### src/rtl/hs_rr_arbiter_pkg.sv
// Shared types and default sizes for the round-robin 4-phase arbiter.
// The state encoding is shared so debug views agree across modules.
package hs_rr_arbiter_pkg;

   localparam int DEF_N_REQ  = 4;
   localparam int DEF_DATA_W = 8;

   typedef enum logic [1:0] {
      ARB_IDLE,
      ARB_REQ,
      ARB_HOLD,
      ARB_REL
   } arb_state_t;

   // Index width for n senders, never narrower than one bit.
   function automatic int idx_w(input int n);
      return (n > 1) ? $clog2(n) : 1;
   endfunction

endpackage

### src/rtl/hs_rr_arbiter_if.sv
// Sender-side and receiver-side handshake bundle of the arbiter.
// slave is the arbiter view, master is the environment view.
interface hs_rr_arbiter_if
   import hs_rr_arbiter_pkg::*;
#(
   parameter int N_REQ  = DEF_N_REQ,
   parameter int DATA_W = DEF_DATA_W
) ();

   localparam int IDX_W = idx_w(N_REQ);

   logic [N_REQ-1:0]        s_req;
   logic [N_REQ*DATA_W-1:0] s_data;
   logic [N_REQ-1:0]        s_ack;
   logic                    m_req;
   logic [DATA_W-1:0]       m_data;
   logic                    m_ack;
   logic [IDX_W-1:0]        grant_id;
   logic                    busy;

   modport master (
      output s_req,
      output s_data,
      output m_ack,
      input  s_ack,
      input  m_req,
      input  m_data,
      input  grant_id,
      input  busy
   );

   modport slave (
      input  s_req,
      input  s_data,
      input  m_ack,
      output s_ack,
      output m_req,
      output m_data,
      output grant_id,
      output busy
   );

endinterface

### src/rtl/hs_rr_arbiter_picker.sv
// Combinational round-robin pick: rotate by ptr, lowest-bit
// priority encode, then rotate the found offset back.
module rr_picker #(
   parameter int N_REQ = 4,
   parameter int IDX_W = 2
) (
   input  logic [N_REQ-1:0] req,
   input  logic [IDX_W-1:0] ptr,
   output logic             valid,
   output logic [IDX_W-1:0] winner
);

   localparam logic [IDX_W:0] N_W = (IDX_W+1)'(N_REQ);

   logic [N_REQ-1:0] rot;
   logic [IDX_W:0]   j;
   logic [IDX_W:0]   off;
   logic [IDX_W:0]   sum;

   // rot[i] is the sender i places after ptr, modulo N_REQ
   always_comb begin
      rot = '0;
      j   = '0;
      for (int i = 0; i < N_REQ; i++) begin
         j = (IDX_W+1)'(i) + {1'b0, ptr};
         if (j >= N_W) begin
            j = j - N_W;
         end
         rot[i] = req[j[IDX_W-1:0]];
      end
   end

   always_comb begin
      off = '0;
      for (int i = N_REQ - 1; i >= 0; i--) begin
         if (rot[i]) begin
            off = (IDX_W+1)'(i);
         end
      end
   end

   always_comb begin
      sum = off + {1'b0, ptr};
      if (sum >= N_W) begin
         sum = sum - N_W;
      end
      winner = sum[IDX_W-1:0];
      valid  = |req;
   end

endmodule

### src/rtl/hs_rr_arbiter.sv
// Round-robin arbiter sharing one 4-phase req/ack receiver
// among N_REQ senders; grant held for the whole cycle.
module hs_rr_arbiter
   import hs_rr_arbiter_pkg::*;
#(
   parameter int N_REQ  = DEF_N_REQ,
   parameter int DATA_W = DEF_DATA_W
) (
   input logic            clk,
   input logic            rstn,
   hs_rr_arbiter_if.slave bus
);

   localparam int IDX_W = idx_w(N_REQ);
   localparam logic [IDX_W-1:0] LAST = IDX_W'(N_REQ - 1);

   arb_state_t        state_q, state_n;
   logic [IDX_W-1:0]  rr_ptr_q, rr_ptr_n;
   logic [IDX_W-1:0]  grant_q, grant_n;
   logic [DATA_W-1:0] data_q, data_n;
   logic [N_REQ-1:0]  s_ack_q, s_ack_n;
   logic              m_req_q, m_req_n;
   logic              busy_q, busy_n;

   logic              pick_valid;
   logic [IDX_W-1:0]  pick_idx;
   logic [DATA_W-1:0] pick_data;
   logic [N_REQ-1:0]  grant_oh;
   logic              grant_req;

   rr_picker #(
      .N_REQ (N_REQ),
      .IDX_W (IDX_W)
   ) u_pick (
      .req    (bus.s_req),
      .ptr    (rr_ptr_q),
      .valid  (pick_valid),
      .winner (pick_idx)
   );

   always_comb begin
      pick_data = '0;
      for (int i = 0; i < N_REQ; i++) begin
         if (pick_idx == IDX_W'(i)) begin
            pick_data = bus.s_data[i*DATA_W +: DATA_W];
         end
      end
   end

   always_comb begin
      grant_oh = '0;
      for (int i = 0; i < N_REQ; i++) begin
         grant_oh[i] = (grant_q == IDX_W'(i));
      end
      grant_req = |(bus.s_req & grant_oh);
   end

   always_comb begin
      state_n  = state_q;
      rr_ptr_n = rr_ptr_q;
      grant_n  = grant_q;
      data_n   = data_q;
      s_ack_n  = s_ack_q;
      m_req_n  = m_req_q;
      unique case (state_q)
         ARB_IDLE: begin
            if (pick_valid) begin
               grant_n = pick_idx;
               data_n  = pick_data;
               m_req_n = 1'b1;
               state_n = ARB_REQ;
            end
         end
         ARB_REQ: begin
            if (bus.m_ack) begin
               s_ack_n = grant_oh;
               state_n = ARB_HOLD;
            end
         end
         ARB_HOLD: begin
            if (!grant_req) begin
               m_req_n = 1'b0;
               state_n = ARB_REL;
            end
         end
         ARB_REL: begin
            // last winner becomes lowest priority
            if (!bus.m_ack) begin
               s_ack_n  = '0;
               rr_ptr_n = (grant_q == LAST) ? '0
                        : grant_q + IDX_W'(1);
               state_n  = ARB_IDLE;
            end
         end
         default: begin
            state_n = ARB_IDLE;
         end
      endcase
      busy_n = (state_n != ARB_IDLE);
   end

   always_ff @(posedge clk or negedge rstn) begin
      if (!rstn) begin
         state_q  <= ARB_IDLE;
         rr_ptr_q <= '0;
         grant_q  <= '0;
         data_q   <= '0;
         s_ack_q  <= '0;
         m_req_q  <= 1'b0;
         busy_q   <= 1'b0;
      end else begin
         state_q  <= state_n;
         rr_ptr_q <= rr_ptr_n;
         grant_q  <= grant_n;
         data_q   <= data_n;
         s_ack_q  <= s_ack_n;
         m_req_q  <= m_req_n;
         busy_q   <= busy_n;
      end
   end

   assign bus.s_ack    = s_ack_q;
   assign bus.m_req    = m_req_q;
   assign bus.m_data   = data_q;
   assign bus.grant_id = grant_q;
   assign bus.busy     = busy_q;

endmodule

### src/flat_wrapper.sv
// flat-port wrapper written by rule: the top's interface ports become plain ports
module hs_rr_arbiter_flat import hs_rr_arbiter_pkg::*;
#(
   parameter int N_REQ  = DEF_N_REQ,
   parameter int DATA_W = DEF_DATA_W
)
  (clk, rstn, bus_s_req, bus_s_data, bus_m_ack, bus_s_ack, bus_m_req, bus_m_data, bus_grant_id, bus_busy);
  hs_rr_arbiter_if #(.N_REQ(N_REQ), .DATA_W(DATA_W)) bus_i ();
  input logic clk;
  input logic rstn;
  input wire logic [$bits(bus_i.s_req)-1:0] bus_s_req;
  input wire logic [$bits(bus_i.s_data)-1:0] bus_s_data;
  input wire logic [$bits(bus_i.m_ack)-1:0] bus_m_ack;
  output wire logic [$bits(bus_i.s_ack)-1:0] bus_s_ack;
  output wire logic [$bits(bus_i.m_req)-1:0] bus_m_req;
  output wire logic [$bits(bus_i.m_data)-1:0] bus_m_data;
  output wire logic [$bits(bus_i.grant_id)-1:0] bus_grant_id;
  output wire logic [$bits(bus_i.busy)-1:0] bus_busy;
  assign bus_i.s_req = bus_s_req;
  assign bus_i.s_data = bus_s_data;
  assign bus_i.m_ack = bus_m_ack;
  assign bus_s_ack = bus_i.s_ack;
  assign bus_m_req = bus_i.m_req;
  assign bus_m_data = bus_i.m_data;
  assign bus_grant_id = bus_i.grant_id;
  assign bus_busy = bus_i.busy;
  hs_rr_arbiter #(.N_REQ(N_REQ), .DATA_W(DATA_W)) u_core (.clk(clk), .rstn(rstn), .bus(bus_i));
endmodule
### config.mk
export PLATFORM = ihp-sg13g2
export DESIGN_NAME = hs_rr_arbiter_flat
export DESIGN_NICKNAME = d
export VERILOG_FILES = /design/src/rtl/hs_rr_arbiter_pkg.sv /design/src/rtl/hs_rr_arbiter_if.sv /design/src/rtl/hs_rr_arbiter_picker.sv /design/src/rtl/hs_rr_arbiter.sv /design/src/flat_wrapper.sv
export SDC_FILE = /design/constraint.sdc
export NUM_CORES = 1
export LEC_CHECK = 0
export BUFFER_PORTS_ARGS = -buffer_cell sg13g2_buf_2
export CAP_MARGIN = 30
export CORE_MARGIN = 24
export CORE_UTILIZATION = 55
export CTS_BUF_LIST = sg13g2_buf_8
export CTS_CLUSTER_DIAMETER = 100
export DETAILED_ROUTE_END_ITERATION = 6
export PLACE_DENSITY = 0.86
export SETUP_SLACK_MARGIN = 0.4
export SLEW_MARGIN = 30
export SYNTH_ARGS = -nofsm -noshare
export SYNTH_HDL_FRONTEND = slang
export SYNTH_SLANG_ARGS = --single-unit
export TNS_END_PERCENT = 1
### constraint.sdc
create_clock -name clk -period 2.2 [get_ports clk]
set_clock_uncertainty 0.2 [all_clocks]
set_input_delay 0.44 -clock clk [delete_from_list [all_inputs] [get_ports clk]]
set_output_delay 0.44 -clock clk [all_outputs]
set_load 0.005 [all_outputs]
* Word level (Yosys, flattened, before mapping)
Cells that the tools add are included.
Storage, ports and cells: flip-flop bits (word level) 20, input bits 39, output and inout port bits 16, logic and storage cells 86
Operators by class: add/sub/neg operators 10, $lt $le $gt $ge 9, equality and inequality tests 13, mux-type cells 33, bitwise logic cells 2, reduce and logical (&&, ||, !) cells 12
Operators with widths (number):
- 8-bit two-way mux | 4
- 2-bit two-way mux | 11
- 2-bit equality test, second input constant | 6
- 3-bit >= comparator, second input constant | 4
- 2-bit by 3-bit < comparator with 1-bit output, second input constant | 4
- 2-bit by 1-bit subtractor with 2-bit output, second input constant | 5
- 3-bit two-way mux | 3
- 1-bit binary-select mux with 2-bit select | 4
- 4-bit two-way mux | 2
- 2-bit case mux with 4 select lines | 1
- 4-bit case mux with 2 select lines | 1
- 4-bit OR reduction | 2
- 2-bit by 2-bit adder with 3-bit output, first input constant | 2
- 2-bit by 1-bit equality test with 1-bit output, second input constant | 3
- 2-bit logical NOT | 3
- 1-bit two-way mux | 6
- 2-bit inequality test, second input constant | 3
- 3-bit AND reduction | 2
- 2-bit nonzero test | 3
- 4-bit AND | 1
- 2-bit AND reduction | 2
- 1-bit by 2-bit adder with 3-bit output, first input constant | 1
- 3-bit by 2-bit adder with 3-bit output | 1
- 2-bit by 3-bit >= comparator with 1-bit output, second input constant | 1
- 4 further kinds | 4

* Logic depth before layout (Yosys ltp)
Gate-level depths: netlist of run 1.
depth in word-level cells 17, depth in mapped cells 8

* Cells and area by module
A second synthesis of run 1 with hierarchy kept.
Unflattened totals: cells, all modules 106, area total of the unflattened synthesis 2197.2 um^2
Modules (own cells, without submodules):
- hs_rr_arbiter | instances 1, cells each 89, area each 2033.9 um^2, seq. area each 979.8 um^2
- rr_picker | instances 1, cells each 17, area each 163.3 um^2, seq. area each 0.0 um^2

* Worst setup path before layout of run 1
No wires, ideal clock.
path type input-to-reg, start in bus_s_req[0], end reg u_core.data_q[0] (netlist: u_core.bus.m_data[0]), library setup time 0.127 ns, arrival time 1.101 ns, required time 1.873 ns, path slack 0.772 ns, stages on the path 8, cell sequence buf_8 -> nor2b_2 -> nor3_2 -> a221oi_1 -> o21ai_1 -> buf_4 -> a221oi_1 -> a22oi_1
On the way: word-level cells in the longest chain between the ends 14, elaborated cells on any way between the ends 26
RTL lines:
- start, declared | RTL line flat_wrapper.sv:11 | input wire logic [$bits(bus_i.s_req)-1:0] bus_s_req;
- 1-bit binary-select mux with 2-bit select | RTL line hs_rr_arbiter_picker.sv:29 | rot[i] = req[j[IDX_W-1:0]];
- 1-bit two-way mux (implied by the code) | RTL line hs_rr_arbiter_picker.sv:29
- 2-bit two-way mux | RTL line hs_rr_arbiter_picker.sv:36 | if (rot[i]) begin
- 3-bit two-way mux (3 in a row) | RTL line hs_rr_arbiter_picker.sv:36
- 3-bit by 2-bit adder with 3-bit output | RTL line hs_rr_arbiter_picker.sv:43 | sum = off + {1'b0, ptr};
- 3-bit >= comparator / 2-bit by 1-bit subtractor with 2-bit output (equally long branches) | RTL line hs_rr_arbiter_picker.sv:44, hs_rr_arbiter_picker.sv:45
- 2-bit two-way mux | RTL line hs_rr_arbiter_picker.sv:44 | if (sum >= N_W) begin
- 2-bit logical NOT | RTL line hs_rr_arbiter.sv:44 | if (pick_idx == IDX_W'(i)) begin
- 8-bit two-way mux (4 in a row) | RTL line hs_rr_arbiter.sv:44
- end signal, assigned | RTL line hs_rr_arbiter.sv:115 | data_q <= data_n;
- end, declared | RTL line hs_rr_arbiter.sv:20 | logic [DATA_W-1:0] data_q, data_n;
Parallel ways exist; a longest one is shown, timed or not. The select of a mux whose other input is x is not followed. A chain may end at the register's enable or synchronous reset.

* Worst setup path after layout of run 1
start in bus_s_req[0], end reg u_core.data_q[7] (netlist: u_core.bus.m_data[7])
The elaborated chain is that of the path after synthesis.

==> key figures, run 1 <==
Yosys
  – Primary FF master, synth: dfrbpq_1
  – Commonest cells post-synth: dfrbpq_1 (20), inv_1 (19), o21ai_1 (18), a221oi_1 (15), nand2_1 (15)
  – Most frequent cell after synthesis: dfrbpq_1
  – Mapped Nets: 203
  – Number of synthesized register bits: 20
  – Yosys warns: 1
  – Mapped Cells: 164
  – Top-area cell type share of the netlist area: 0.388
  – Post-synth cell types: 31
  – Post-synthesis sequential area ratio: 0.388
  – Synth area leaders: dfrbpq_1 (39%), a221oi_1 (8.6%), o21ai_1 (6.5%), a22oi_1 (4.7%), nand2_1 (4.3%)
  – Leading area contributor after synthesis: dfrbpq_1
  – Mapped cell area: 2530 um^2
  – Mean Syn Cell Area: 15.4 um^2

Worst setup path
  – Flop-to-flop setup slack: 0.64 ns
  – Req. time, crit path: 2.01 ns
  – Crit Path Category: input port to register
  – CP Max Fanout: 7
  – CP Capture Type: register
  – Setup crit start kind: input port
  – Worst EP arrival: 1.43 ns

Pwr
  – Peak VDD IR: 9920 uV
  – P_leak: 101 nW
  – PD cells: 567 nW/um^2

STA
  – Final hold vios: 0
  – Peak Freq: 616 MHz
  – Pins over their fanout limit: 0
  – Setup WS post-layout: 0.576 ns
  – Max_slew headroom: 0.865
  – RSZ-0062 raised after global routing: no
  – Setup violators final: 0
  – Crit share post-route: 0.738
  – Setup TNS: 0 ns
  – Worst-margin pin slew: 0.340 ns
  – Crit path time final: 1.62 ns
  – Final Max Tran Viols: 0

Clocking
  – Clock Path Buffers: 2
  – H-Tree Level Count: 2
  – Hold buffer count at CTS: 0
  – Clk sinks: 20
  – CTS tree: done
  – Num CTS Buffers: 5
  – Root buf cell: buf_8
  – Worst skew pair latency: 0.14 ns
  – CTS clock-pin slew for the worst setup and hold paths: 0.02 ns

Detailed routing
  – Drt drc: 0
  – WL Metal2: 3450 um
  – Drt total wl: 6120 um
  – Initial DRC count: 153
  – Via density: 6.46
  – Metal4 WL post-DR: 409 um
  – Metal3 WL: 2270 um
  – Vias after detailed routing: 1,453
  – Routed wire per std cell: 27.2 um
  – Drt first pass iters: 4
  – Final ANT Viol Nets: 0

Floorplan
  – I/O pin count: 55
  – Die W: 116 um
  – Row count: 17
  – Die Y: 116 um
  – Initial core utilization: 0.581
  – Die ar.: 13,400 um^2
  – Num tapcells: 0
  – Core box area: 4350 um^2

Final layout
  – Finished Layout Cells: 225
  – Inserted Diodes: 0
  – Fin nets: 266
  – Fillers: 219
  – Finished Core Util: 0.700
  – Share of layout cells above drive strength 1: 0.333
  – Area growth syn-to-layout: 20.5%

Global routing
  – Initial antenna violation count: 0
  – Gr ovfl total: 0
  – Global-route wire length before repair: 9250 um
  – Overall Global Routing Usage: 0.0603
  – Vias in the first global route: 1,367
  – Largest net degree at the start of global routing: 9

Job
  – Max-cap violations: 0

Placed design
  – Placed Cells: 217
  – Place WS: 0.332 ns
  – Routability cong.: 0.555
  – Post-detail-place hpwl: 5020 um
  – Buffers added on ports: 54

Run status
  – Status: completed

Worst hold path
  – Hold Path Class: register to register
-- per-stage QoR --
stage / power (mW) / hold WS [ns] / instance area [um^2]
2_1_floorplan: 1.29 / 0.0776 / 2530
3_3_place_gp: 1.42 / 0.0793 / 2890
3_5_place_dp: 1.46 / 0.0835 / 2890
4_1_cts: 1.72 / 0.0913 / 3010
5_1_grt: 1.83 / 0.114 / 3040
6_report: 1.72 / 0.0911 / 3040
-- kinds of logic after synthesis --
group,share of synthesized area
buffers and inverters,0.134
and+or+nand+nor,0.171
xor gates and xnor gates,0.0115
muxes,0.0438
AOI/OAI and AO/OA,0.252
DFF,0.388
-- cell type report --
cell class | count | area, um^2 | area share
Clock buffer | 5 | 118 | 0.0388
Multi-Input combinational cell | 110 | 1210 | 0.397
Timing Repair Buffer | 69 | 611 | 0.201
Sequential cell | 20 | 980 | 0.322
Inverter | 21 | 125 | 0.0411
-- flip-flops by register name, indices dropped and copies added, names as in the netlist --
register             cells
u_core.bus.m_data        8
u_core.bus.s_ack         4
u_core.bus.grant_id      2
u_core.rr_ptr_q          2
u_core.state_q           2
u_core.bus.busy          1
u_core.bus.m_req         1
-- worst paths after layout --
kind	startpoint	to	depth (start not counted)
worst max register to register	u_core.rr_ptr_q[0]$_DFFE_PN0P_	u_core.bus.m_data[7]$_DFFE_PN0P_	8
max in group asynchronous	rstn	u_core.rr_ptr_q[0]$_DFFE_PN0P_	3
worst min-delay path	u_core.bus.s_ack[2]$_DFFE_PN0P_	u_core.bus.s_ack[2]$_DFFE_PN0P_	2
worst max-delay path	bus_s_req[0]	u_core.bus.m_data[7]$_DFFE_PN0P_	7
min in group asynchronous	rstn	u_core.bus.m_data[4]$_DFFE_PN0P_	1
worst min register to register	u_core.bus.s_ack[2]$_DFFE_PN0P_	u_core.bus.s_ack[2]$_DFFE_PN0P_	2
-- metal layers --
metal	GRT usage	part of all wire	up-vias
Metal1	-	-	727
Metal2	0.178	0.56	653
Metal3	0.0762	0.37	73
Metal4	0	0.067	0
Metal5	0	0	-
-- power breakdown --
| part | internal, mW | switching, mW |
|---|---|---|
| registers | 0.729 | 0.0918 |
| clock network | 0.167 | 0.0887 |
| logic | 0.309 | 0.338 |
-- cell usage in the layout, fill, tap and decap left out, drive strengths merged --
cell type	n
mux2	4
buf	74
or3	1
a21oi	13
nand3	2
nor2b	4
inv	21
nand2	15
or2	3
xnor2	1
nor4	2
a221oi	15
nor3	5
dfrbpq	20
nor2	7
o21ai	18
xor2	1
a22oi	11
a21o	1
nand2b	6
mux4	1
-- worst max-delay path, stage by stage --
cell and delay (ns):
buf_2 0.08, buf_1 0.13, inv_1 0.11, o21ai_1 0.10
a221oi_1 0.34, nand2b_2 0.18, a22oi_1 0.06
-- repair_timing --
action | CTS | global route
endpoints found under the setup margin | 0 | 8
resized for setup | 0 | 0
setup buffers | 0 | 3
endpoints found under the hold margin | 0 | 0
(Power assumes the default switching activity.)
==> inputs of run 2 (changes only) <==
--- a/config.mk
+++ b/config.mk
@@ -8,11 +8,11 @@
 export BUFFER_PORTS_ARGS = -buffer_cell sg13g2_buf_2
 export CAP_MARGIN = 30
 export CORE_MARGIN = 24
-export CORE_UTILIZATION = 55
+export CORE_UTILIZATION = 48
 export CTS_BUF_LIST = sg13g2_buf_8
 export CTS_CLUSTER_DIAMETER = 100
 export DETAILED_ROUTE_END_ITERATION = 6
-export PLACE_DENSITY = 0.86
+export PLACE_DENSITY = 0.8
 export SETUP_SLACK_MARGIN = 0.4
 export SLEW_MARGIN = 30
 export SYNTH_ARGS = -nofsm -noshare
==> constraint.sdc (replaced) <==
create_clock -name clk -period 1.4 [get_ports clk]
set_clock_uncertainty 0.2 [all_clocks]
set_input_delay 0.28 -clock clk [delete_from_list [all_inputs] [get_ports clk]]
set_output_delay 0.28 -clock clk [all_outputs]
set_load 0.005 [all_outputs]
==> run 2 against run 1 <==
Net effect: die area up 8.4%; largest power group unchanged; sequential share of layout area down 1.3 points; worst hold slack better by 0.0013 ns; via count down 1.9%; sequential power up 58%; routed wire length down 1.7%; design area up 4.7%; non-clock buffer count up 11; flip-flop and latch count unchanged; final cell count up 4.9%; critical path type unchanged; critical path depth unchanged.
==> key figures, run 2 (synthesis gave the netlist of run 1 again) <==
Run status
  – Status: completed

Detailed routing
  – Initial DRC count: 70 (-54%)
  – Drt total wl: 6020 um (-1.7%)
  – Routed wire per std cell: 25.5 um (-6.3%)
  – Drt drc: 0 (unchanged)
  – Final ANT Viol Nets: 0 (unchanged)
  – Via density: 6.04 (-6.5%)
  – Vias after detailed routing: 1,425 (-1.9%)
  – Drt first pass iters: 4 (unchanged)

STA
  – Pins over their fanout limit: 0 (unchanged)
  – Crit path time final: 1.29 ns
  – Final hold vios: 0 (unchanged)
  – Setup TNS: 0 ns (unchanged)
  – Final Max Tran Viols: 0 (unchanged)
  – Worst-margin pin slew: 0.231 ns (-0.109 ns)
  – Setup WS post-layout: 0.106 ns (-0.470 ns)
  – Crit share post-route: 0.924
  – Max_slew headroom: 0.908 (+0.0433)
  – RSZ-0062 raised after global routing: yes
  – Peak Freq: 773 MHz
  – Setup violators final: 0 (unchanged)

Floorplan
  – Die W: 121 um (+4.1%)
  – Initial core utilization: 0.512 (-0.0686)
  – I/O pin count: 55 (unchanged)
  – Num tapcells: 0 (unchanged)
  – Row count: 18 (+1)
  – Die Y: 121 um (+4.1%)
  – Core box area: 4930 um^2 (+13%)
  – Die ar.: 14,500 um^2 (+8.4%)

Placed design
  – Buffers added on ports: 54 (unchanged)
  – Post-DP Area: 3010 um^2 (+4.1%)
  – Routability cong.: 0.527 (-5.0%)
  – Place WS: -0.0899 ns (-0.422 ns)
  – Post-detail-place hpwl: 5000 um (-0.27%)

Clocking
  – Worst skew pair latency: 0.14 ns (about the same)
  – Root buf cell: buf_8
  – Clk sinks: 20 (unchanged)
  – Hold buffer count at CTS: 0 (unchanged)
  – CTS tree: done
  – Num CTS Buffers: 5 (unchanged)
  – H-Tree Level Count: 2 (unchanged)
  – CTS clock-pin slew for the worst setup and hold paths: 0.03 ns (about the same)
  – Clock Path Buffers: 2 (unchanged)

Global routing
  – Overall Global Routing Usage: 0.0574 (-0.00291)
  – Vias in the first global route: 1,454 (+6.4%)
  – Global-route wire length before repair: 9300 um (+0.54%)
  – GRT Metal4 Usage: 0.000656 (+0.000656)
  – Initial antenna violation count: 0 (unchanged)
  – Largest net degree at the start of global routing: 9 (unchanged)
  – Gr ovfl total: 0 (unchanged)
  – GRT busiest layer: Metal2
  – Metal2 usage: 0.155 (-0.0228)
  – Metal3 Use GR: 0.0828 (+0.00655)

Final layout
  – Area growth syn-to-layout: 26.1%
  – Sequential standard cell area: 983 um^2 (+0.37%)
  – Design area: 3190 um^2 (+4.7%)
  – Share of layout cells above drive strength 1: 0.352 (+0.0184)
  – Inserted Diodes: 0 (unchanged)
  – Footprint of the multi-input gates: 1210 um^2 (+0.15%)
  – Fillers: 284 (+30%)
  – Commonest non-fill, non-tap cell in the layout: buf_2
  – Finished Core Util: 0.646 (-0.0536)
  – Fin nets: 277 (+4.1%)
  – Largest register FFs: 8 (unchanged)
  – Most frequent cells in the layout: buf_2 (57), inv_1 (18), o21ai_1 (18), buf_1 (18), dfrbpq_1 (18)

Worst setup path
  – Req. time, crit path: 1.21 ns (-0.80 ns)
  – CP Capture Point: u_core.bus.m_data[6]$_DFFE_PN0P_
  – CP Max Fanout: 8 (+1)
  – Flop-to-flop setup slack: 0.11 ns (-0.53 ns)
  – Worst EP arrival: 1.10 ns (-0.33 ns)
  – Critical R2R Launch: u_core.rr_ptr_q[0]$_DFFE_PN0P_
  – Setup crit start kind: input port
  – CP Capture Type: register
  – Crit Path Category: input port to register
  – Worst r2r path cells: 8 (unchanged)
  – Crit path launch: bus_s_req[1]
  – Reg2reg end: u_core.bus.m_data[6]$_DFFE_PN0P_

Pwr
  – PD cells: 887 nW/um^2 (+57%)
  – Peak VDD IR: 10,100 uV (+1.8%)
  – P_leak: 124 nW (+23%)

Job
  – Max-cap violations: 0 (unchanged)

Worst hold path
  – Hold Path Class: register to register
==> run 2: final cells by class <==
type                       instances  area share
multi-input combinational        110       0.380
sequential                        20       0.309
timing repair buffer              80       0.235
inverter                          21      0.0399
clock buffer                       5      0.0370
==> run 2: repair_timing <==
item / in CTS / in global routing
endpoints found under the setup margin: 21 / 21
setup buffers: 4 / 0
hold endpoints to repair: 0 / 0
resized for setup: 5 / 0
pin swaps: 5 / 1
==> run 2: stage by stage <==
step | std cells | power (mW) | hold slack [ns]
2_1_floorplan | 164 | 2.02 | 0.0776
3_3_place_gp | 227 | 2.34 | 0.0829
3_5_place_dp | 227 | 2.38 | 0.0876
4_1_cts | 236 | 2.84 | 0.0960
5_1_grt | 236 | 3.01 | 0.108
6_report | 236 | 2.83 | 0.0924
==> run 2: how the worst min path moves through the flow <==
stage                                     startpoint                                to  slack [ns]  cells after the start
finish               u_core.bus.s_ack[1]$_DFFE_PN0P_   u_core.bus.s_ack[1]$_DFFE_PN0P_        0.09                      2
global route         u_core.bus.s_ack[1]$_DFFE_PN0P_   u_core.bus.s_ack[1]$_DFFE_PN0P_        0.11                      2
CTS                 u_core.bus.m_data[6]$_DFFE_PN0P_  u_core.bus.m_data[6]$_DFFE_PN0P_         0.1                      2
detailed placement  u_core.bus.m_data[6]$_DFFE_PN0P_  u_core.bus.m_data[6]$_DFFE_PN0P_        0.09                      2
global placement        u_core.bus.m_req$_DFFE_PN0P_      u_core.bus.m_req$_DFFE_PN0P_        0.08                      2
floorplan               u_core.bus.m_req$_DFFE_PN0P_      u_core.bus.m_req$_DFFE_PN0P_        0.08                      2
==> run 2: per-layer routing <==
layer | share of wire | routed length [um]
Metal2 | 0.60 | 3590
Metal3 | 0.39 | 2330
Metal4 | 0.017 | 105
Metal5 | 0 | 0
==> run 2: power breakdown <==
part	total, mW	internal [mW]	switching [mW]
clock network	0.398	0.262	0.136
logic	1.13	0.581	0.548
registers	1.30	1.15	0.148
==> run 2: worst max-delay path, stage by stage <==
cell and delay, ns:
buf_2 0.11, buf_1 0.11, a21oi_1 0.07, o21ai_1 0.19, a221oi_1 0.13, a221oi_1 0.14
a22oi_1 0.08
==> inputs of run 3 (changes only) <==
--- a/config.mk
+++ b/config.mk
@@ -7,12 +7,14 @@
 export LEC_CHECK = 0
 export BUFFER_PORTS_ARGS = -buffer_cell sg13g2_buf_2
 export CAP_MARGIN = 30
+export CELL_PAD_IN_SITES_DETAIL_PLACEMENT = 1
+export CELL_PAD_IN_SITES_GLOBAL_PLACEMENT = 1
 export CORE_MARGIN = 24
-export CORE_UTILIZATION = 48
+export CORE_UTILIZATION = 36
 export CTS_BUF_LIST = sg13g2_buf_8
 export CTS_CLUSTER_DIAMETER = 100
 export DETAILED_ROUTE_END_ITERATION = 6
-export PLACE_DENSITY = 0.8
+export PLACE_DENSITY = 0.79
 export SETUP_SLACK_MARGIN = 0.4
 export SLEW_MARGIN = 30
 export SYNTH_ARGS = -nofsm -noshare
==> run 3 against run 2 <==
Net effect: clock-buffer cell count unchanged; worst setup slack better by 0.00064 ns; fmax barely moved; utilization shrank 15 points; non-clock buffer count rose by 5; final cell count grew 2.1%; largest cell class unchanged; flip-flop and latch count is the same; die area is 19% higher; global-route usage shrank 0.66 points; sequential share of layout area shrank 0.70 points; critical path type is now register to register.
==> key figures, run 3 (synthesis gave the netlist of run 1 again) <==
Detailed routing
  – Vias after detailed routing: 1,429 (+0.28%)
  – WL Metal2: 3780 um (+5.5%)
  – Via density: 5.93 (-1.8%)
  – Initial DRC count: 71 (+1.4%)
  – Drt drc: 0 (unchanged)
  – Metal4 WL post-DR: 73 um (-30%)
  – Metal3 WL: 2680 um (+15%)
  – Drt total wl: 6540 um (+8.7%)
  – Drt first pass iters: 4 (unchanged)
  – Routed wire per std cell: 27.1 um (+6.4%)
  – Final ANT Viol Nets: 0 (unchanged)

Final layout
  – Most frequent cells in the layout: buf_2 (57), buf_1 (22), inv_1 (18), o21ai_1 (18), dfrbpq_1 (18)
  – Finished Layout Cells: 241 (+2.1%)
  – Area growth syn-to-layout: 29.1%
  – Finished Core Util: 0.492 (-0.154)
  – Commonest non-fill, non-tap cell in the layout: buf_2
  – Largest register FFs: 8 (unchanged)
  – Inserted Diodes: 0 (unchanged)
  – Footprint of the multi-input gates: 1220 um^2 (+1.1%)
  – Share of layout cells above drive strength 1: 0.357 (+0.00515)
  – Sequential standard cell area: 983 um^2 (unchanged)
  – Fillers: 480 (+69%)
  – Fin nets: 282 (+1.8%)

Clocking
  – CTS tree: done
  – Clock Path Buffers: 2 (unchanged)
  – Worst skew pair latency: 0.14 ns (about the same)
  – H-Tree Level Count: 2 (unchanged)
  – CTS clock-pin slew for the worst setup and hold paths: 0.03 ns (about the same)
  – Num CTS Buffers: 5 (unchanged)
  – Clk sinks: 20 (unchanged)
  – Root buf cell: buf_8

Global routing
  – Vias in the first global route: 1,512 (+4.0%)
  – Global-route wire length before repair: 10,000 um (+7.7%)
  – Overall Global Routing Usage: 0.0509 (-0.00656)
  – Largest net degree at the start of global routing: 9 (unchanged)
  – Initial antenna violation count: 0 (unchanged)
  – Gr ovfl total: 0 (unchanged)

Worst hold path
  – Hold Path Class: register to register

Placed design
  – Placed Cells: 235 (+3.5%)
  – Post-detail-place hpwl: 5470 um (+9.4%)
  – Routability cong.: 0.532 (+0.78%)
  – Buffers added on ports: 54 (unchanged)

Pwr
  – PD cells: 882 nW/um^2 (-0.63%)
  – P_leak: 208 nW (+67%)
  – Gate power share: 0.405 (+0.006)
  – Share of power burned in registers: 0.454 (-0.006)
  – Peak VDD IR: 3850 uV (-62%)
  – Internal power: 2.01 mW (+0.88%)
  – Clk pwr share: 0.141 (about the same)
  – Sw power: 0.861 mW (+3.6%)
  – Switching Share: 0.300 (+0.00553)

STA
  – Final hold vios: 0 (unchanged)
  – Crit share post-route: 0.924 (about the same)
  – Worst-margin pin slew: 0.239 ns (+0.00787 ns)
  – Setup violators final: 0 (unchanged)
  – Final Max Tran Viols: 0 (unchanged)
  – Max_slew headroom: 0.905 (-0.00314)
  – Crit path time final: 1.29 ns (-0.000635 ns)
  – RSZ-0062 raised after global routing: yes
  – Peak Freq: 773 MHz (about the same)
  – Pins over their fanout limit: 0 (unchanged)
  – Final hold slack: 0.0953 ns (+0.00288 ns)

Floorplan
  – Row count: 21 (+3)
  – Core box area: 6630 um^2 (+34%)
  – Die Y: 132 um (+9.3%)
  – Num tapcells: 0 (unchanged)
  – Die W: 132 um (+9.3%)
  – Initial core utilization: 0.381 (-0.131)
  – I/O pin count: 55 (unchanged)
  – Die ar.: 17,400 um^2 (+19%)

Worst setup path
  – Req. time, crit path: 1.21 ns (about the same)
  – Crit Path Category: register to register
  – Setup crit start kind: register
  – Worst EP arrival: 1.10 ns (about the same)
  – CP Capture Type: register
  – CP Max Fanout: 7 (-1)

Run status
  – Status: completed

Job
  – Max-cap violations: 0 (unchanged)
## run 3: layout make-up
cell class,count,area share
Timing Repair Buffer,85,0.248
Inverter,21,0.0390
Sequential cell,20,0.302
Multi-Input combinational cell,110,0.375
Clock buffer,5,0.0362
## run 3: repair_timing
item | CTS | global route
endpoints found under the setup margin | 21 | 21
hold buffers | 0 | 0
gates resized for setup | 10 | 1
pin swaps | 6 | 5
setup buffers | 1 | 0
## run 3: routing by layer
layer   track usage  vias up  share of wire
Metal2        0.138      653           0.58
Metal1            -      757              -
Metal3       0.0728       19           0.41
Metal5            0        -              0
Metal4            0        0          0.011
## run 3: power by group through the flow
stage / clock (mW) / combinational, mW / sequential (mW)
finish: 0.404 / 1.16 / 1.31
global route: 0.425 / 1.30 / 1.34
CTS: 0.410 / 1.17 / 1.31
detailed placement: 0 / 1.11 / 1.30
global placement: 0 / 1.09 / 1.29
floorplan: 0 / 0.774 / 1.25
## run 3: worst max-delay path, stage by stage, from the launching register on
cell      delay (ns)
dfrbpq_2        0.23
buf_8           0.10
buf_8           0.07
nor3_2          0.09
o21ai_1         0.13
a221oi_1        0.17
a221oi_1        0.08
a22oi_1         0.09
## run 3: path summary, 6_finish.rpt
| check | from | to | slack (ns) | cells past startpoint |
|---|---|---|---|---|
| max | u_core.rr_ptr_q[0]$_DFFE_PN0P_ | u_core.bus.m_data[0]$_DFFE_PN0P_ | 0.11 | 7 |
| min | u_core.bus.m_req$_DFFE_PN0P_ | u_core.bus.m_req$_DFFE_PN0P_ | 0.1 | 2 |
| max reg2reg | u_core.rr_ptr_q[0]$_DFFE_PN0P_ | u_core.bus.m_data[0]$_DFFE_PN0P_ | 0.11 | 7 |
| min reg2reg | u_core.bus.m_req$_DFFE_PN0P_ | u_core.bus.m_req$_DFFE_PN0P_ | 0.1 | 2 |
| max in group asynchronous | rstn | u_core.bus.s_ack[2]$_DFFE_PN0P_ | 0.55 | 2 |
| min in group asynchronous | rstn | u_core.bus.m_data[2]$_DFFE_PN0P_ | 0.17 | 1 |
## run 3: metrics by stage
| step | setup WS [ns] | instance area (um^2) | total power [mW] | TNS, ns |
|---|---|---|---|---|
| 6_report | 0.106 | 3260 | 2.87 | 0 |
| 3_5_place_dp | -0.0332 | 3080 | 2.41 | -0.106 |
| 5_1_grt | 0.0363 | 3260 | 3.06 | 0 |
| 4_1_cts | 0.111 | 3260 | 2.89 | 0 |
| 2_1_floorplan | 0.134 | 2530 | 2.02 | 0 |
| 3_3_place_gp | -0.0124 | 3080 | 2.38 | -0.0475 |
